===== config.mk =====
export PLATFORM = ihp-sg13g2
export DESIGN_NAME = acc_store_unit_flat
export DESIGN_NICKNAME = d
export VERILOG_FILES = /design/src/rtl/acc_store_if.sv /design/src/rtl/acc_store_unit.sv /design/src/flat_wrapper.sv
export SDC_FILE = /design/constraint.sdc
export NUM_CORES = 1
export LEC_CHECK = 0
export BUFFER_PORTS_ARGS = -buffer_cell sg13g2_buf_2
export CORE_ASPECT_RATIO = 0.8
export CORE_UTILIZATION = 45
export DETAILED_ROUTE_END_ITERATION = 10
export PLACE_DENSITY = 0.68
export REMOVE_ABC_BUFFERS = 1
export SLEW_MARGIN = 20
export SYNTH_ARGS = -nofsm -noshare
export SYNTH_HDL_FRONTEND = slang
export SYNTH_SLANG_ARGS = --single-unit

===== constraint.sdc =====
create_clock -name clk -period 1.6 [get_ports clk]
set_input_delay 0.08 -clock clk [delete_from_list [all_inputs] [get_ports clk]]
set_output_delay 0.08 -clock clk [all_outputs]
set_load 0.02 [all_outputs]

===== src/rtl/acc_store_if.sv =====
// Bundles the store-request, status and memory write-port signals of acc_store_unit.
// The unit uses the slave modport. The requester/memory side uses the master modport.
interface acc_store_if #(
  parameter int ACW = 12,
  parameter int DW  = 8,
  parameter int AW  = 8
);
  logic           st_req;
  logic [AW-1:0]  st_addr;
  logic [ACW-1:0] AC;
  logic           Z_in;
  logic           busy;
  logic           st_done;
  logic           z_cap;
  logic           ovf;
  logic [AW-1:0]  mem_addr;
  logic [DW-1:0]  mem_wdata;
  logic           mem_we;
  logic           mem_ack;

  modport slave (
    input  st_req, st_addr, AC, Z_in, mem_ack,
    output busy, st_done, z_cap, ovf, mem_addr, mem_wdata, mem_we
  );

  modport master (
    output st_req, st_addr, AC, Z_in, mem_ack,
    input  busy, st_done, z_cap, ovf, mem_addr, mem_wdata, mem_we
  );
endinterface


===== src/rtl/acc_store_unit.sv =====
// Captures AC/Z on a store request and writes AC to memory as two little-endian bytes.
// The optional macro ACC_STORE_SAT_EN enables saturated single-byte stores when AC exceeds 8 bits.
module acc_store_unit #(
  parameter int ACW = 12,
  parameter int DW  = 8,
  parameter int AW  = 8
) (
  input  logic         clk,
  input  logic         rst,
  acc_store_if.slave   bus
);

  typedef enum logic [1:0] {IDLE, WR_LO, WR_HI, DONE} state_t;

  state_t          state_q, state_n;
  logic [ACW-1:0]  ac_q, ac_n;
  logic [AW-1:0]   addr_q, addr_n;
  logic            z_q, z_n;
  logic            ovf_q, ovf_n;
  logic            we_q, we_n;
  logic [AW-1:0]   maddr_q, maddr_n;
  logic [DW-1:0]   wdata_q, wdata_n;
  logic            done_q, done_n;
  logic            busy_q, busy_n;
  logic            sat_acc;

  function automatic logic ovf_of(input logic [ACW-1:0] ac);
    return |ac[ACW-1:8];
  endfunction

  function automatic logic [DW-1:0] lo_byte(input logic [ACW-1:0] ac, input logic sat);
    return sat ? {DW{1'b1}} : ac[DW-1:0];
  endfunction

  function automatic logic [DW-1:0] hi_byte(input logic [ACW-1:0] ac);
    return {{(DW-(ACW-8)){1'b0}}, ac[ACW-1:8]};
  endfunction

  // Without saturation, sat_acc is constant 0, so ovf_q never leaves its reset value.
`ifdef ACC_STORE_SAT_EN
  assign sat_acc = ovf_of(bus.AC);
`else
  assign sat_acc = 1'b0;
`endif

  always_comb begin
    state_n = state_q;
    ac_n    = ac_q;
    addr_n  = addr_q;
    z_n     = z_q;
    ovf_n   = ovf_q;
    we_n    = we_q;
    maddr_n = maddr_q;
    wdata_n = wdata_q;
    done_n  = 1'b0;
    case (state_q)
      IDLE: begin
        if (bus.st_req) begin
          ac_n    = bus.AC;
          addr_n  = bus.st_addr;
          z_n     = bus.Z_in;
          ovf_n   = sat_acc;
          we_n    = 1'b1;
          maddr_n = bus.st_addr;
          wdata_n = lo_byte(bus.AC, sat_acc);
          state_n = WR_LO;
        end
      end
      WR_LO: begin
        if (bus.mem_ack) begin
          if (ovf_q) begin
            we_n    = 1'b0;
            done_n  = 1'b1;
            state_n = DONE;
          end else begin
            maddr_n = addr_q + AW'(1);
            wdata_n = hi_byte(ac_q);
            state_n = WR_HI;
          end
        end
      end
      WR_HI: begin
        if (bus.mem_ack) begin
          we_n    = 1'b0;
          done_n  = 1'b1;
          state_n = DONE;
        end
      end
      DONE: begin
        state_n = IDLE;
      end
      default: begin
        we_n    = 1'b0;
        state_n = IDLE;
      end
    endcase
    busy_n = (state_n != IDLE);
  end

  // Reset also clears the data-path registers so that the outputs start at zero.
  always_ff @(posedge clk) begin
    if (rst) begin
      state_q <= IDLE;
      ac_q    <= '0;
      addr_q  <= '0;
      z_q     <= 1'b0;
      ovf_q   <= 1'b0;
      we_q    <= 1'b0;
      maddr_q <= '0;
      wdata_q <= '0;
      done_q  <= 1'b0;
      busy_q  <= 1'b0;
    end else begin
      state_q <= state_n;
      ac_q    <= ac_n;
      addr_q  <= addr_n;
      z_q     <= z_n;
      ovf_q   <= ovf_n;
      we_q    <= we_n;
      maddr_q <= maddr_n;
      wdata_q <= wdata_n;
      done_q  <= done_n;
      busy_q  <= busy_n;
    end
  end

  assign bus.busy      = busy_q;
  assign bus.st_done   = done_q;
  assign bus.z_cap     = z_q;
  assign bus.ovf       = ovf_q;
  assign bus.mem_we    = we_q;
  assign bus.mem_addr  = maddr_q;
  assign bus.mem_wdata = wdata_q;

endmodule


===== src/flat_wrapper.sv =====
// flat-port wrapper written by rule: the top's interface ports become plain ports
module acc_store_unit_flat 
#(
  parameter int ACW = 12,
  parameter int DW  = 8,
  parameter int AW  = 8
)
  (clk, rst, bus_st_req, bus_st_addr, bus_AC, bus_Z_in, bus_mem_ack, bus_busy, bus_st_done, bus_z_cap, bus_ovf, bus_mem_addr, bus_mem_wdata, bus_mem_we);
  acc_store_if #(.ACW(ACW), .DW(DW), .AW(AW)) bus_i ();
  input  logic clk;
  input  logic rst;
  input wire logic [$bits(bus_i.st_req)-1:0] bus_st_req;
  input wire logic [$bits(bus_i.st_addr)-1:0] bus_st_addr;
  input wire logic [$bits(bus_i.AC)-1:0] bus_AC;
  input wire logic [$bits(bus_i.Z_in)-1:0] bus_Z_in;
  input wire logic [$bits(bus_i.mem_ack)-1:0] bus_mem_ack;
  output wire logic [$bits(bus_i.busy)-1:0] bus_busy;
  output wire logic [$bits(bus_i.st_done)-1:0] bus_st_done;
  output wire logic [$bits(bus_i.z_cap)-1:0] bus_z_cap;
  output wire logic [$bits(bus_i.ovf)-1:0] bus_ovf;
  output wire logic [$bits(bus_i.mem_addr)-1:0] bus_mem_addr;
  output wire logic [$bits(bus_i.mem_wdata)-1:0] bus_mem_wdata;
  output wire logic [$bits(bus_i.mem_we)-1:0] bus_mem_we;
  assign bus_i.st_req = bus_st_req;
  assign bus_i.st_addr = bus_st_addr;
  assign bus_i.AC = bus_AC;
  assign bus_i.Z_in = bus_Z_in;
  assign bus_i.mem_ack = bus_mem_ack;
  assign bus_busy = bus_i.busy;
  assign bus_st_done = bus_i.st_done;
  assign bus_z_cap = bus_i.z_cap;
  assign bus_ovf = bus_i.ovf;
  assign bus_mem_addr = bus_i.mem_addr;
  assign bus_mem_wdata = bus_i.mem_wdata;
  assign bus_mem_we = bus_i.mem_we;
  acc_store_unit #(.ACW(ACW), .DW(DW), .AW(AW)) u_core (.clk(clk), .rst(rst), .bus(bus_i));
endmodule

===== ihp-sg13g2_excerpts/config.mk =====
# Some lines of ihp-sg13g2/config.mk
# The design's config.mk overrides what is set with ?=.
export DONT_USE_CELLS += \
sg13g2_lgcp_1 \
sg13g2_sighold \
sg13g2_slgcp_1 \
sg13g2_dfrbp_2
export IO_PLACER_V ?= Metal2
export IO_PLACER_H ?= Metal3
export CORE_MARGIN ?= 17.5
export PLACE_DENSITY ?= 0.65
export MIN_ROUTING_LAYER    ?= Metal2
export MAX_ROUTING_LAYER    ?= Metal5

===== ihp-sg13g2_excerpts/tech.lef =====
# Some lines of ihp-sg13g2/lef/sg13g2_tech.lef
LAYER Metal1
  TYPE ROUTING ;
  DIRECTION HORIZONTAL ;
  PITCH 0.42 ;
  WIDTH 0.16 ;
END Metal1
LAYER Metal2
  TYPE ROUTING ;
  DIRECTION VERTICAL ;
  PITCH 0.48 ;
  WIDTH 0.20 ;
END Metal2
LAYER Metal3
  TYPE ROUTING ;
  DIRECTION HORIZONTAL ;
  PITCH 0.42 ;
  WIDTH 0.20 ;
END Metal3
LAYER Metal4
  TYPE ROUTING ;
  DIRECTION VERTICAL ;
  PITCH 0.48 ;
  WIDTH 0.20 ;
END Metal4
LAYER Metal5
  TYPE ROUTING ;
  DIRECTION HORIZONTAL ;
  PITCH 0.42 ;
  WIDTH 0.20 ;
END Metal5
# Some lines of ihp-sg13g2/lef/sg13g2_stdcell.lef
SITE CoreSite
  CLASS CORE ;
  SIZE 0.48 BY 3.78 ;
END CoreSite

===== ihp-sg13g2_excerpts/setRC.tcl =====
# Some lines of ihp-sg13g2/setRC.tcl
# kohm/um and pF/um, for estimates until the routed wires are extracted.
set_layer_rc -layer Metal2 -resistance 2.53519E-03 -capacitance 1.69121E-04
set_layer_rc -layer Metal3 -resistance 1.54329E-03 -capacitance 1.82832E-04
set_layer_rc -layer Metal4 -resistance 6.31424E-04 -capacitance 1.66454E-04
set_layer_rc -layer Metal5 -resistance 6.84051E-04 -capacitance 8.57431E-05
set_wire_rc -signal -resistance 2.07259E-03 -capacitance 1.73072E-04
set_wire_rc -clock -resistance 2.48603E-03 -capacitance 1.44812E-04

===== ihp-sg13g2_excerpts/cells.lib =====
/* Excerpt of the cell library that the flow read, with its values unchanged. It holds, for a
   selection of cell families, the type with the most total area after synthesis of run 1. Some
   cells of the worst setup path after layout of run 1 are included. Some of that path's arcs have
   their delay table, in full. Where several tables fit an arc's edges, the slowest sets its delay;
   tables that set no delay on this path are left out. Further tables are examples, with their first
   few index points only. Everything else is left out. */
/* ihp-sg13g2/lib/sg13g2_stdcell_typ_1p20V_25C.lib */
library (sg13g2_stdcell_typ_1p20V_25C) {
  delay_model : table_lookup;
  capacitive_load_unit (1,pf);
  leakage_power_unit : "1pW";
  time_unit : "1ns";
  voltage_unit : "1V";
  nom_temperature : 25;
  nom_voltage : 1.2;
  operating_conditions (sg13g2_stdcell_typ_1p20V_25C) {
    process : 1;
    temperature : 25;
    voltage : 1.2;
  }
  lu_table_template (TIMING_DELAY_7x7ds1) {
    variable_1 : input_net_transition;
    variable_2 : total_output_net_capacitance;
  }
  power_lut_template (passive_POWER_7x1ds1) {
    variable_1 : input_transition_time;
  }
  cell (sg13g2_a21o_2) {
    area : 14.5152;
    pin (X) {
      direction : "output";
      function : "((A1*A2)+B1)";
      max_capacitance : 0.6;
      timing () {
        related_pin : "A1";
        timing_sense : positive_unate;
        timing_type : combinational;
        when : "!B1";
        cell_fall (TIMING_DELAY_7x7ds1) {
          index_1 ("0.0186, 0.0966, 0.174, 0.3294, 0.6408, 1.263, 2.5074");
          index_2 ("0.001, 0.0468, 0.078, 0.1296, 0.216, 0.36, 0.6");
          values ( \
            "0.116168, 0.192407, 0.229488, 0.288029, 0.384164, 0.543484, 0.80847", \
            "0.146876, 0.22352, 0.260912, 0.319453, 0.415567, 0.576012, 0.84003", \
            "0.169711, 0.247857, 0.285371, 0.344156, 0.440368, 0.599791, 0.864857", \
            "0.205754, 0.287643, 0.325571, 0.384699, 0.480992, 0.640391, 0.905415", \
            "0.256918, 0.346314, 0.385336, 0.444917, 0.541327, 0.700833, 0.966044", \
            "0.324614, 0.427211, 0.469355, 0.530949, 0.627191, 0.786319, 1.05097", \
            "0.416294, 0.53964, 0.586544, 0.653373, 0.752429, 0.912478, 1.17771" \
          );
        }
      }
    }
    pin (A1) {
      direction : "input";
      capacitance : 0.00289873;
      rise_capacitance : 0.00286464;
      fall_capacitance : 0.00293283;
    }
    pin (A2) {
      direction : "input";
      capacitance : 0.00289238;
      rise_capacitance : 0.00291945;
      fall_capacitance : 0.00286531;
    }
    pin (B1) {
      direction : "input";
      capacitance : 0.00274853;
      rise_capacitance : 0.00279527;
      fall_capacitance : 0.00270179;
    }
  }
  cell (sg13g2_a21oi_2) {
    area : 14.5152;
    cell_leakage_power : 228.946;
    pin (Y) {
      direction : "output";
      function : "!((A1*A2)+B1)";
      max_capacitance : 0.6;
    }
    pin (A1) {
      direction : "input";
      capacitance : 0.00581304;
      rise_capacitance : 0.00575811;
      fall_capacitance : 0.00586796;
    }
    pin (A2) {
      direction : "input";
      capacitance : 0.00608028;
      rise_capacitance : 0.00617136;
      fall_capacitance : 0.0059892;
    }
    pin (B1) {
      direction : "input";
      capacitance : 0.00564011;
      rise_capacitance : 0.00578165;
      fall_capacitance : 0.00549856;
    }
  }
  cell (sg13g2_buf_1) {
    area : 7.2576;
    pin (X) {
      direction : "output";
      function : "A";
      max_capacitance : 0.3;
      timing () {
        related_pin : "A";
        timing_sense : positive_unate;
        timing_type : combinational;
        cell_rise (TIMING_DELAY_7x7ds1) {
          index_1 ("0.0186, 0.0966, 0.174, 0.3294, 0.6408, 1.263, 2.5074");
          index_2 ("0.001, 0.0234, 0.039, 0.0648, 0.108, 0.18, 0.3");
          values ( \
            "0.0497009, 0.115315, 0.158891, 0.230819, 0.350969, 0.551218, 0.884669", \
            "0.0829743, 0.149228, 0.192875, 0.26469, 0.385024, 0.585176, 0.91895", \
            "0.103788, 0.170779, 0.214343, 0.286279, 0.406452, 0.606907, 0.940268", \
            "0.132908, 0.202704, 0.246186, 0.317797, 0.437829, 0.63809, 0.971759", \
            "0.172056, 0.249008, 0.292117, 0.363637, 0.483223, 0.683356, 1.01661", \
            "0.224761, 0.315172, 0.358203, 0.429152, 0.5489, 0.747993, 1.08054", \
            "0.295565, 0.406667, 0.45348, 0.525325, 0.64542, 0.845755, 1.1786" \
          );
        }
      }
    }
    pin (A) {
      direction : "input";
      capacitance : 0.00226339;
      rise_capacitance : 0.00229273;
      fall_capacitance : 0.00223405;
    }
  }
  cell (sg13g2_dfrbpq_1) {
    area : 48.9888;
    cell_leakage_power : 510.516;
    pin (Q) {
      direction : "output";
      function : "IQ";
      max_capacitance : 0.3;
    }
    pin (CLK) {
      direction : "input";
      capacitance : 0.00276968;
      rise_capacitance : 0.00296935;
      fall_capacitance : 0.00253673;
      internal_power () {
        rise_power (passive_POWER_7x1ds1) {
          index_1 ("0.0186, 0.0966");
          values ( \
            "0.0110468, 0.0106605" \
          );
        }
      }
    }
    pin (D) {
      direction : "input";
      capacitance : 0.00141962;
      rise_capacitance : 0.00140953;
      fall_capacitance : 0.00142972;
    }
    pin (RESET_B) {
      direction : "input";
      capacitance : 0.00508666;
      rise_capacitance : 0.00509659;
      fall_capacitance : 0.00507838;
    }
    ff (IQ,IQN) {
      clear : "RESET_B'";
      clocked_on : "CLK";
      next_state : "D";
    }
  }
  cell (sg13g2_nand2_1) {
    area : 7.2576;
    cell_leakage_power : 81.2456;
    pin (Y) {
      direction : "output";
      function : "!(A*B)";
      max_capacitance : 0.3;
    }
    pin (A) {
      direction : "input";
      capacitance : 0.00288593;
      rise_capacitance : 0.00292764;
      fall_capacitance : 0.00284422;
    }
    pin (B) {
      direction : "input";
      capacitance : 0.00297812;
      rise_capacitance : 0.00309603;
      fall_capacitance : 0.0028602;
    }
  }
  cell (sg13g2_nor2_1) {
    area : 7.2576;
    cell_leakage_power : 82.9235;
    pin (Y) {
      direction : "output";
      function : "!(A+B)";
      max_capacitance : 0.3;
    }
    pin (A) {
      direction : "input";
      capacitance : 0.00304068;
      rise_capacitance : 0.00301218;
      fall_capacitance : 0.00306918;
    }
    pin (B) {
      direction : "input";
      capacitance : 0.00291906;
      rise_capacitance : 0.00299277;
      fall_capacitance : 0.00284534;
    }
  }
  cell (sg13g2_nor3_1) {
    area : 9.072;
    pin (Y) {
      direction : "output";
      function : "!(A+B+C)";
      max_capacitance : 0.3;
      timing () {
        related_pin : "C";
        timing_sense : negative_unate;
        timing_type : combinational;
        cell_fall (TIMING_DELAY_7x7ds1) {
          index_1 ("0.0186, 0.0966, 0.174, 0.3294, 0.6408, 1.263, 2.5074");
          index_2 ("0.001, 0.0234, 0.039, 0.0648, 0.108, 0.18, 0.3");
          values ( \
            "0.0238641, 0.073307, 0.106512, 0.161756, 0.253213, 0.406276, 0.661392", \
            "0.0474234, 0.119443, 0.155677, 0.211543, 0.303687, 0.456569, 0.71159", \
            "0.0598103, 0.153787, 0.196343, 0.257812, 0.352501, 0.50582, 0.760773", \
            "0.0751983, 0.2049, 0.259877, 0.334762, 0.441658, 0.601925, 0.857949", \
            "0.0941247, 0.279164, 0.354322, 0.453758, 0.587643, 0.774778, 1.05012", \
            "0.113784, 0.379457, 0.488376, 0.625412, 0.808695, 1.04882, 1.38001", \
            "0.127289, 0.50184, 0.662337, 0.86494, 1.12072, 1.45502, 1.88945" \
          );
        }
      }
    }
    pin (A) {
      direction : "input";
      capacitance : 0.00301098;
      rise_capacitance : 0.00297013;
      fall_capacitance : 0.00305182;
    }
    pin (B) {
      direction : "input";
      capacitance : 0.00302226;
      rise_capacitance : 0.00301265;
      fall_capacitance : 0.00303188;
    }
    pin (C) {
      direction : "input";
      capacitance : 0.00289876;
      rise_capacitance : 0.00297618;
      fall_capacitance : 0.00282134;
    }
  }
  cell (sg13g2_o21ai_1) {
    area : 9.072;
    cell_leakage_power : 126.64;
    pin (Y) {
      direction : "output";
      function : "!((A1+A2)*B1)";
      max_capacitance : 0.3;
    }
    pin (A1) {
      direction : "input";
      capacitance : 0.00337155;
      rise_capacitance : 0.00346418;
      fall_capacitance : 0.00327892;
    }
    pin (A2) {
      direction : "input";
      capacitance : 0.0033406;
      rise_capacitance : 0.00352754;
      fall_capacitance : 0.00315366;
    }
    pin (B1) {
      direction : "input";
      capacitance : 0.00320963;
      rise_capacitance : 0.00329962;
      fall_capacitance : 0.00311964;
    }
  }
}

**Word level (Yosys, flattened, before mapping)**

Index checks and enable logic that the tools add are counted.

- Register bits after elaboration: 42
- Bits in latches: 0
- Memory bits (writable): 0
- ROM bits: 0
- Input bits: 25
- Output and inout port bits: 21
- Memories: 0

- $add $sub $neg: 1
- Multipliers: 0
- Div/mod/pow operators: 0
- Order comparisons: 0
- Equality and inequality tests: 6
- Shift-type cells: 0
- Mux-type cells: 14
- Bitwise logic cells: 2
- Reductions and logical operators: 8

Operators with widths:

| operator | number |
|---|---|
| $mux W8 | 4 |
| $pmux W8 S2 | 2 |
| $add A8 B1 Y8 const B | 1 |
| $pmux W2 S4 | 1 |
| $mux W2 | 3 |
| $ne A2 B2 Y1 const B | 3 |
| $reduce_and A5 Y1 | 1 |
| $eq A2 B2 Y1 const B | 2 |
| $reduce_bool A2 Y1 | 2 |
| $mux W1 | 3 |
| $reduce_and A3 Y1 | 1 |
| $reduce_bool A3 Y1 | 1 |
| $eq A2 B1 Y1 const B | 1 |
| $logic_not A2 Y1 | 1 |
| $not A1 Y1 | 2 |
| $pmux W1 S2 | 1 |
| $reduce_and A2 Y1 | 1 |
| $reduce_or A2 Y1 | 1 |

**Depth between registers and ports, before layout**

Gate-level depths: netlist of run 1.

- Depth in word-level cells: 3
- Mapped depth: 6
- Mapped depth without buffers: 4

**Worst setup path before layout of run 1**

No wires, ideal clock.

- Path type: reg2reg
- Start: register u_core.state_q[0]
- End: register u_core.wdata_q[6], in the netlist u_core.bus.mem_wdata[6]
- Arrival: 772 ps
- Setup slack: 704 ps
- Cell stages (with the launch flop): 7
- Clock period less this slack: 896 ps
- Cell sequence: dfrbpq_1 -> buf_8 -> nand2b_2 -> a21o_2 -> buf_8 -> a22oi_1 -> nor2_1

- Cells in the longest elaborated chain, start to end: 3
- Elaborated cells on any way between the ends: 7
- Classes of those cells: 3 x eq/ne; 1 x mux; 3 x reduce/logical

Ends and longest elaborated chain:

| what | RTL line | RTL |
|---|---|---|
| start: declaration | acc_store_unit.sv:15 | `state_t state_q, state_n;` |
| start signal: assignment | acc_store_unit.sv:114 | `state_q <= state_n;` |
| $eq A2 B1 Y1 or $logic_not A2 Y1 (tied branches) | acc_store_unit.sv:56 | `case (state_q)` |
| $ne A2 B2 Y1 (no source line) or $reduce_bool A2 Y1 (tied branches) | -- |  |
| $reduce_and A3 Y1 (no source line) | -- |  |
| end signal: assignment | acc_store_unit.sv:121 | `wdata_q <= wdata_n;` |
| end: declaration | acc_store_unit.sv:22 | `logic [DW-1:0] wdata_q, wdata_n;` |

Several ways; a longest one is shown, not always the timed one.
A chain may end at the register's enable or synchronous reset.

**Worst setup path after layout of run 1**

- Start: register u_core.state_q[0]
- End: register u_core.wdata_q[1], in the netlist u_core.bus.mem_wdata[1]

The elaborated chain is that of the path after synthesis.

**The excerpt's cells in the synthesized netlist of run 1**

Cells by type:

| cell | number | total area (um^2) |
|---|---|---|
| dfrbpq_1 | 34 | 1665.6 |
| nand2_1 | 27 | 196.0 |
| a21oi_2 | 11 | 159.7 |
| nor2_1 | 18 | 130.6 |
| o21ai_1 | 13 | 117.9 |
| nor3_1 | 6 | 54.4 |
| buf_1 | 5 | 36.3 |
| a21o_2 | 1 | 14.5 |
| types not in the excerpt (22) | 75 | 845.3 |
| all cells | 190 | 3220.4 |

**Cell delays on the worst setup path of the routed design of run 1**

Extracted parasitics: loads include the wires, and delays are computed at the effective capacitance, not at the whole load.

- Path type: reg2reg
- Launch clock arrival: 0.2268 ns

Arcs:

| cell | arc | edges | input wire delay (ns) | input transition (ns) | load (pF) | cell delay (ns) | arrival at the output (ns) |
|---|---|---|---|---|---|---|---|
| dfrbpq_1 | CLK -> Q | rise -> rise | 0.0000 | 0.0425 | 0.0213 | 0.2271 | 0.4539 |
| buf_1 | A -> X | rise -> rise | 0.0002 | 0.0937 | 0.0188 | 0.1342 | 0.5883 |
| nand2_1 | B -> Y | rise -> fall | 0.0002 | 0.0848 | 0.0267 | 0.1727 | 0.7611 |
| a21o_2 | A1 -> X | fall -> fall | 0.0003 | 0.1595 | 0.0429 | 0.2362 | 0.9977 |
| buf_1 | A -> X | fall -> fall | 0.0004 | 0.0935 | 0.0351 | 0.1666 | 1.1647 |
| nor2_1 | A -> Y | fall -> rise | 0.0007 | 0.1144 | 0.0046 | 0.0912 | 1.2567 |
| nor3_1 | C -> Y | rise -> fall | 0.0000 | 0.0641 | 0.0017 | 0.0396 | 1.2964 |

- Arrival: 1.2964 ns
- Data required time: 1.7046 ns
- Setup slack: 0.4082 ns

==> results.toml, run 1 <==
[global_route]
grt_pass1_wl_mm = 9.950
grt_usage_pct = 6.440
gr-total-overflow = 0
grt_max_degree = 9
antenna_found_initial = 0
grt_pass1_vias = 1616

[setup_path]
end_kind = "flip-flop"
crit_fanout = 8
critPathMaxStageDelay_ps = 240
critical_path_buf_inv_count = 2
cp_cell_sequence = "buf_1 > nand2_1 > a21o_2 > buf_1 > nor2_1 > nor3_1"
cp.arrival_ps = 1300
required_ps = 1700
start_kind = "flip-flop"
critPathSlowestCell = "a21o_2"
critPathTopFamily = "buffers and inverters"
cpMostUsedCell = "buf_1"
worstSetupPathType = "reg2reg"

[synthesis]
synth_cells = 190
ys_warn_count = 1
postSynthAreaPerCell_sq_um = 16.95
yosysUniqueCellTypes = 30
synth_top_area_share_pct = 51.72
synth_top_area_cell = "dfrbpq_1"
dominantRegCellSynth = "dfrbpq_1"
synth_compound_area_share_pct = 16.28
synth-simple-area-share_pct = 20.56
synth-seq-cells = 34
synthTopCellsByArea = "dfrbpq_1 52%, nand2_1 6.1%, a21oi_2 5.0%"
synth_comb_area_leader = "simple AND/OR/NAND/NOR gates"
synth_mux_area_share_pct = 3.380
ys_seq_area_share_pct = 51.72
synth_xor_area_share_pct = 2.254
synth_area_sq_mm = 0.003221

[finish]
antenna_cells = 0
area_delta_synth_final_pct = 23.66
fillers = 388
drive_gt1_share_pct = 27.11
final_cell_area_sq_mm = 0.003983
num-nets-final = 305

[power_and_ir_drop]
p_leak_uw = 0.1879
pwr-share-seq_pct = 64.7
ir_drop_mv = 3.878
power_switching_uw = 401.1
power_density_mw_per_mm2 = 492.2
switching_share_pct = 20.46
pwr-share-comb_pct = 13.4
finalPower_uw = 1960
pwr-share-clk_pct = 21.9
p_int_uw = 1559

[clock_network]
cts_hold_buf = 0
cts_sinks = 34
cts_tree = "built"
insertion_delay_ps = 230
cts_buffer_depth = 2
cts-resized-gates = 0
cts_root_buf = "buf_4"
clk_pin_slew_ps = 40
postCtsSetupBuffers = 0
htree_levels = 3
numCtsBuffers = 9

[die]
initial_core_util_pct = 47.66
fp.dieW_um = 129.6
tapCellCount = 0
die_area_sq_mm = 0.01434
core_area_sq_mm = 0.006757
num_rows = 19
die_y_um = 110.7
num_io_pins = 46

[sta]
worstMarginPinSlew_ps = 257.3
slew_viol_final = 0
min_period_over_period_pct = 74.49
holdWs_ps = 17.36
setup_viol = 0
setup_slack_ps = 408.2
grt_setup_unrepaired = "false"
tns_ps = 0
fmax_ghz = 0.8390
maxSlewHeadroom_pct = 89.74
drv_fanout = 0
timing_hold_violations_final = 0
finClkSkew_ps = 5.708
fin_crit_ps = 1192

[detailed_routing]
postRouteAntennaNets = 0
wl_mm = 6.182
via_per_inst = 5.218
wl_per_cell_um = 21.77
drtIter0Drc = 71
vias = 1482
drtPass1Iterations = 4
route.detailed.drc = 0

[place]
place_congestion = 0.4912
portBuffers = 44
hpwlAfterDp_mm = 4.907
post-place-ws_ps = 436.9
post_dp_cell_area_sq_mm = 0.003819

[min_path]
hp-class = "in2reg"

[run_status]
outcome = "finished, final reports clean"

[run]
maxCapViolations = 0
[cells by family (layout without fill, tap and decap cells)]
logic type	count (synthesis)	after routing
AO/OA/AOI/OAI	48	48
XOR/XNOR	5	5
buffers and inverters	18	79
flip-flops	34	34
multiplexers	6	6
other	2	35
AND/OR/NAND/NOR	77	77
[per-layer routing]
| metal | up-vias | routed length (um) | track usage [%] |
|---|---|---|---|
| Metal1 | 823 | - | - |
| Metal2 | 655 | 3161 | 14.40 |
| Metal3 | 4 | 3007 | 11.58 |
| Metal4 | 0 | 13 | 0 |
| Metal5 | - | 0 | 0 |
[Yosys cell counts (2+ instances only)]
cell type	n
buf_1	5
buf_2	3
xnor2_1	3
a21oi_2	11
xor2_1	2
nor2_1	18
a221oi_1	2
nor3_1	6
and4_1	2
and2_1	2
dfrbpq_1	34
o21ai_1	13
nand2b_1	2
a21oi_1	15
and3_1	2
buf_8	3
nand2_1	27
nand3_1	4
mux2_1	6
a22oi_1	5
inv_1	7
nand2_2	10
[through the flow]
step	utilization, %	std cells
2_1_floorplan	-	212
3_3_place_gp	56.53	269
3_5_place_dp	56.53	269
4_1_cts	58.94	284
5_1_grt	58.94	284
6_report	58.94	284
[final cells by class]
type,count,area (sq um),area share (%)
Inverter,7,38.10,0.9567
Clock buffer,9,130.6,3.280
Tie cell,35,254.0,6.378
Timing Repair Buffer,57,493.5,12.39
Clock inverter,6,32.66,0.8200
Sequential cell,34,1666,41.82
Multi-Input combinational cell,136,1368,34.35
[power by group through the flow]
stage                     clock (uW)  combinational (uW)  sequential [uW]
after floorplan                    0                 129             1300
after detailed placement           0                 264             1280
after CTS                        440                 265             1270
after global placement             0                 262             1280
after global routing             475                 295             1270
final                            429                 264             1270
[worst register-to-register path: stages (launching register included)]
cell	delay, ps
dfrbpq_1	230
buf_1	130
nand2_1	170
a21o_2	240
buf_1	170
nor2_1	90
nor3_1	40
[registers in the layout, indices dropped and copies added, names as in the netlist]
signal	flops
u_core.bus.mem_addr	8
u_core.bus.mem_we	1
u_core.bus.busy	1
u_core.bus.mem_wdata	8
u_core.bus.st_done	1
u_core.bus.z_cap	1
u_core.addr_q	8
u_core.state_q	2
u_core.ac_q	4
[path summary, 6_finish.rpt]
kind / depth (start not counted) / endpoint / startpoint / slack (ps)
max reg2reg: 6 / u_core.bus.mem_wdata[1] / u_core.state_q[0] / 410
min: 3 / u_core.bus.z_cap / bus_Z_in / 20
max: 6 / u_core.bus.mem_wdata[1] / u_core.state_q[0] / 410
min reg2reg: 2 / u_core.bus.mem_addr[2] / u_core.bus.mem_addr[2] / 290
[placed cells by master, fill, tap and decap left out]
cell type,netlist,routed
a21oi_2,11,11
tielo,1,1
xor2_1,2,2
buf_1,5,13
and4_1,2,2
nor3_1,6,6
a221oi_1,2,2
buf_2,3,44
nor2b_1,1,1
nand2b_1,2,2
and2_1,2,2
tiehi,1,34
o21ai_1,13,13
a22oi_1,5,5
nand2_2,10,10
a21oi_1,15,15
nand2_1,27,27
buf_4,0,9
dfrbpq_1,34,34
inv_1,7,13
and3_1,2,2
nor2_1,18,18
nand2b_2,1,1
mux2_1,6,6
nor4_1,1,1
a21o_1,1,1
nand3_1,4,4
xnor2_1,3,3
nor2_2,1,1
a21o_2,1,1
Note: power is estimated with default switching activity, not from simulation.
==> run 2, diff against run 1 <==
==> constraint.sdc (replaced) <==
create_clock -name clk -period 1.23 [get_ports clk]
set_input_delay 0.0615 -clock clk [delete_from_list [all_inputs] [get_ports clk]]
set_output_delay 0.0615 -clock clk [all_outputs]
set_load 0.02 [all_outputs]
==> run 2 against run 1 <==
  * Count of clock-buffer cells in the layout unchanged
  * Sequential power up 30%
  * Final cell count up 5.3%
  * Die area unchanged
  * Largest power group unchanged
  * Clock power up 28%
  * Sequential share of layout area down 2.4 points
  * Clock skew down 0.81 ps
==> results.toml, run 2 (synthesis gave the netlist of run 1 again) <==
[detailed_routing]
wl_per_cell_um = 20.89
vias = 1532
postRouteAntennaNets = 0
via_per_inst = 5.124
drtIter0Drc = 73
route.detailed.drc = 0
wl_mm = 6.247
drtPass1Iterations = 4

[global_route]
antenna_found_initial = 0
grt_pass1_wl_mm = 9.871
grt_max_degree = 9
grt_pass1_vias = 1632
grt_usage_pct = 6.340
gr-total-overflow = 0

[die]
num_rows = 19
num_io_pins = 46
fp.dieW_um = 129.6
initial_core_util_pct = 47.66
core_area_sq_mm = 0.006757
die_area_sq_mm = 0.01434
die_y_um = 110.7
tapCellCount = 0

[sta]
finClkSkew_ps = 4.900
tns_ps = 0
setup_viol = 0
fmax_ghz = 0.9133
fin_crit_ps = 1095
maxSlewHeadroom_pct = 91.15
worstMarginPinSlew_ps = 221.9
grt_setup_unrepaired = "false"
min_period_over_period_pct = 89.02
slew_viol_final = 0
timing_hold_violations_final = 0
drv_fanout = 0
holdWs_ps = 14.38

[power_and_ir_drop]
p_int_uw = 2055
switching_share_pct = 20.06
power_switching_uw = 515.7
power_density_mw_per_mm2 = 609.0
pwr-share-comb_pct = 14.6
finalPower_uw = 2571
pwr-share-clk_pct = 21.3
ir_drop_mv = 13.74
pwr-share-seq_pct = 64.1
p_leak_uw = 0.1799

[finish]
final_common_cell = "buf_2"
num-nets-final = 320
final_cell_mix = "47 x buf_2, 34 x dfrbpq_1, 34 x tiehi, 27 x nand2_1, 18 x nor2_1"
fin_cells = 299
area_delta_synth_final_pct = 31.10
postLayoutCoreUtil_pct = 62.49
antenna_cells = 0
drive_gt1_share_pct = 27.09

[min_path]
hold_end = "u_core.addr_q[2]"
hold_start = "bus_st_addr[2]"
hold_depth = 3
hp-class = "in2reg"

[clock_network]
cts_sinks = 34
htree_levels = 3
cts_root_buf = "buf_4"
postCtsSetupBuffers = 0
cts-resized-gates = 0
clk_pin_slew_ps = 40
cts_buffer_depth = 2
insertion_delay_ps = 230
cts_tree = "built"
numCtsBuffers = 9

[place]
place_congestion = 0.4901
hpwlAfterDp_mm = 4.904
post-place-cells = 271
portBuffers = 44

[run_status]
outcome = "finished, final reports clean"

[setup_path]
r2r_end = "u_core.bus.mem_wdata[0]"
reg2reg_depth = 6
r2r_start = "u_core.state_q[0]"
worstSetupPathType = "reg2reg"
r2r_slack_ps = 140
crit_fanout = 7
required_ps = 1310
cp.arrival_ps = 1170
end_kind = "flip-flop"
start_kind = "flip-flop"

[run]
maxCapViolations = 0
-- run 2: cell count changes in the layout (fill, tap and decap cells not counted) --
cell,change
buf_4,+1
dlygate4sd3_1,+13
buf_1,-2
buf_2,+3
-- run 2: worst max-delay path by stage --
stage / from / slack (ps) / depth (start not counted) / to
floorplan: u_core.state_q[0] / 260 / 4 / u_core.bus.mem_wdata[4]
global placement: u_core.state_q[0] / 200 / 6 / u_core.bus.mem_wdata[0]
detailed placement: u_core.state_q[0] / 160 / 6 / u_core.bus.mem_wdata[0]
CTS: u_core.state_q[0] / 140 / 6 / u_core.bus.mem_wdata[0]
global route: u_core.state_q[0] / 50 / 6 / u_core.bus.mem_addr[1]
finish: u_core.state_q[0] / 140 / 6 / u_core.bus.mem_wdata[0]
-- run 2: metrics by stage --
stage                     instance area [sq um]  setup WS, ps
final                                      4222         135.1
after global routing                       4222         45.95
after CTS                                  4108         144.7
after detailed placement                   3847         156.1
after global placement                     3847         198.9
after floorplan                            3326         258.5
-- run 2: layout make-up --
type / count / area (sq um)
Fill cell: 373 / 2535
Sequential cell: 34 / 1666
Multi-Input combinational cell: 136 / 1368
Timing Repair Buffer: 72 / 733.0
Tie cell: 35 / 254.0
Clock buffer: 9 / 130.6
Inverter: 7 / 38.10
Clock inverter: 6 / 32.66
-- run 2: worst max-delay path, stage by stage, from the launching register on --
cell,delay (ps)
dfrbpq_1,230
buf_1,130
nand2b_1,140
buf_4,140
mux2_1,150
nor2_1,40
nor3_1,120
-- run 2: what timing repair did --
item / 4_1_cts / 5_1_grt
hold endpoints to repair: 6 / 7
setup endpoints to repair: 0 / 0
hold buffers: 6 / 7
-- run 2: power groups by stage --
stage	Combinational (uW)	Clock (uW)	Sequential (uW)
2_1_floorplan	167	0	1690
3_3_place_gp	344	0	1660
3_5_place_dp	351	0	1670
4_1_cts	363	563	1650
5_1_grt	415	620	1660
6_report	375	547	1650
-- run 2: metal layers --
layer	track usage [%]	vias to the layer above	routed length (um)
Metal5	0	-	0
Metal4	0	0	100
Metal3	11.12	15	2959
Metal2	14.53	669	3187
Metal1	-	848	-
==> run 3, diff against run 2 <==
--- a/config.mk
+++ b/config.mk
@@ -6,10 +6,12 @@
 export NUM_CORES = 1
 export LEC_CHECK = 0
 export BUFFER_PORTS_ARGS = -buffer_cell sg13g2_buf_2
+export CELL_PAD_IN_SITES_DETAIL_PLACEMENT = 1
+export CELL_PAD_IN_SITES_GLOBAL_PLACEMENT = 2
 export CORE_ASPECT_RATIO = 0.8
-export CORE_UTILIZATION = 45
+export CORE_UTILIZATION = 35
 export DETAILED_ROUTE_END_ITERATION = 10
-export PLACE_DENSITY = 0.68
+export PLACE_DENSITY = 0.86
 export REMOVE_ABC_BUFFERS = 1
 export SLEW_MARGIN = 20
 export SYNTH_ARGS = -nofsm -noshare
==> run 3 against run 2 <==
  * Flip-flop and latch count unchanged
  * Combinational power shrank 2%
  * Non-clock buffer count down 4
  * Setup slack better by 33 ps
  * Maximum frequency grew 3.1%
  * Critical path type unchanged
  * Critical endpoint is now u_core.bus.mem_addr[1]
  * Largest cell class unchanged
  * Highest routed layer unchanged
==> results.toml, run 3 (synthesis gave the netlist of run 1 again) <==
[run_status]
outcome = "finished, final reports clean"

[detailed_routing]
drtPass1Iterations = 4
via_per_inst = 5.119
route.detailed.drc = 0
drtIter0Drc = 70
wl_mm = 6.512
wl_per_cell_um = 22.07
vias = 1510
postRouteAntennaNets = 0

[die]
num_rows = 22
initial_core_util_pct = 36.34
die_area_sq_mm = 0.01718
tapCellCount = 0
fp.dieW_um = 142.2
core_area_sq_mm = 0.008862
num_io_pins = 46
die_y_um = 120.8

[power_and_ir_drop]
ir_drop_mv = 6.006
p_leak_uw = 0.2870
power_density_mw_per_mm2 = 617.5

[global_route]
use_metal3_pct = 9.165
grt_usage_pct = 5.691
metal2_usage_pct = 14.20
antenna_found_initial = 0
gr-total-overflow = 0
grt_max_degree = 9
busiest_layer = "Metal2"
grt_pass1_wl_mm = 10.58
grt_pass1_vias = 1703
metal4_usage_pct = 0

[clock_network]
cts_root_buf = "buf_4"
htree_levels = 3
numCtsBuffers = 9
cts-resized-gates = 0
clk_pin_slew_ps = 40
cts_buffer_depth = 2
cts_hold_buf = 8
cts_sinks = 34
postCtsSetupBuffers = 0
insertion_delay_ps = 230
cts_tree = "built"

[setup_path]
crit_fanout = 8
worstSetupPathType = "reg2reg"
required_ps = 1330
end_kind = "flip-flop"
start_kind = "flip-flop"
cp.arrival_ps = 1160

[sta]
timing_hold_violations_final = 0
finClkSkew_ps = 5.873
holdWs_ps = 14.91
maxSlewHeadroom_pct = 91.94
drv_fanout = 0
setup_slack_ps = 167.8
tns_ps = 0
slew_viol_final = 0
fin_crit_ps = 1062
grt_setup_unrepaired = "false"
setup_viol = 0
fmax_ghz = 0.9414
worstMarginPinSlew_ps = 202.0
min_period_over_period_pct = 86.36

[place]
portBuffers = 44
post-place-cells = 270
hpwlAfterDp_mm = 5.097
place_congestion = 0.4745
post-place-ws_ps = 184.4

[run]
maxCapViolations = 0

[finish]
postLayoutCoreUtil_pct = 47.01
num-nets-final = 316
final_common_cell = "buf_2"
final_cell_mix = "51 x buf_2, 34 x dfrbpq_1, 34 x tiehi, 27 x nand2_1, 18 x nor2_1"
fin_cells = 295
antenna_cells = 0
drive_gt1_share_pct = 28.47
area_delta_synth_final_pct = 29.35

[min_path]
hp-class = "in2reg"
==> run 3: cell types whose count changed in the layout (fill, tap and decap cells not counted), sizes merged <==
| cell | delta |
|---|---|
| buf | -1 |
| dlygate4sd3 | -3 |
==> run 3: final cells by class <==
| cell class | count | area [sq um] |
|---|---|---|
| tie | 35 | 254.0 |
| sequential | 34 | 1666 |
| clock buffer | 9 | 130.6 |
| inverter | 7 | 38.10 |
| multi-input combinational | 136 | 1368 |
| fill | 625 | 4696 |
| timing repair buffer | 68 | 676.8 |
| clock inverter | 6 | 32.66 |
==> run 3: routing by layer <==
metal / vias to the layer above / wire [um]
Metal5: - / 0
Metal2: 664 / 3558
Metal4: 0 / 30
Metal3: 6 / 2922
Metal1: 840 / -
==> run 3: path summary, 6_finish.rpt <==
check	from	end	slack, ps	cells past startpoint
max	u_core.state_q[0]	u_core.bus.mem_addr[1]	170	6
min	bus_st_addr[0]	u_core.addr_q[0]	10	3
max reg2reg	u_core.state_q[0]	u_core.bus.mem_addr[1]	170	6
min reg2reg	u_core.bus.mem_addr[1]	u_core.bus.mem_addr[1]	290	2
==> run 3: power by group <==
part           switching [uW]  internal (uW)
Clock                     273            282
Sequential               40.3           1610
Combinational             209            160
Total                     522           2050
==> run 3: through the flow <==
step	area (sq um)	total power [uW]
finish	4166	2572
global route	4166	2702
CTS	4133	2595
detailed placement	3839	2021
global placement	3839	2015
floorplan	3326	1859
==> run 3: worst max-delay path, cell delays in order, from the launching register on <==
cell,delay [ps]
dfrbpq_1,230
buf_1,130
nand2b_1,140
buf_2,170
mux2_1,150
nand2_1,50
a21oi_1,70
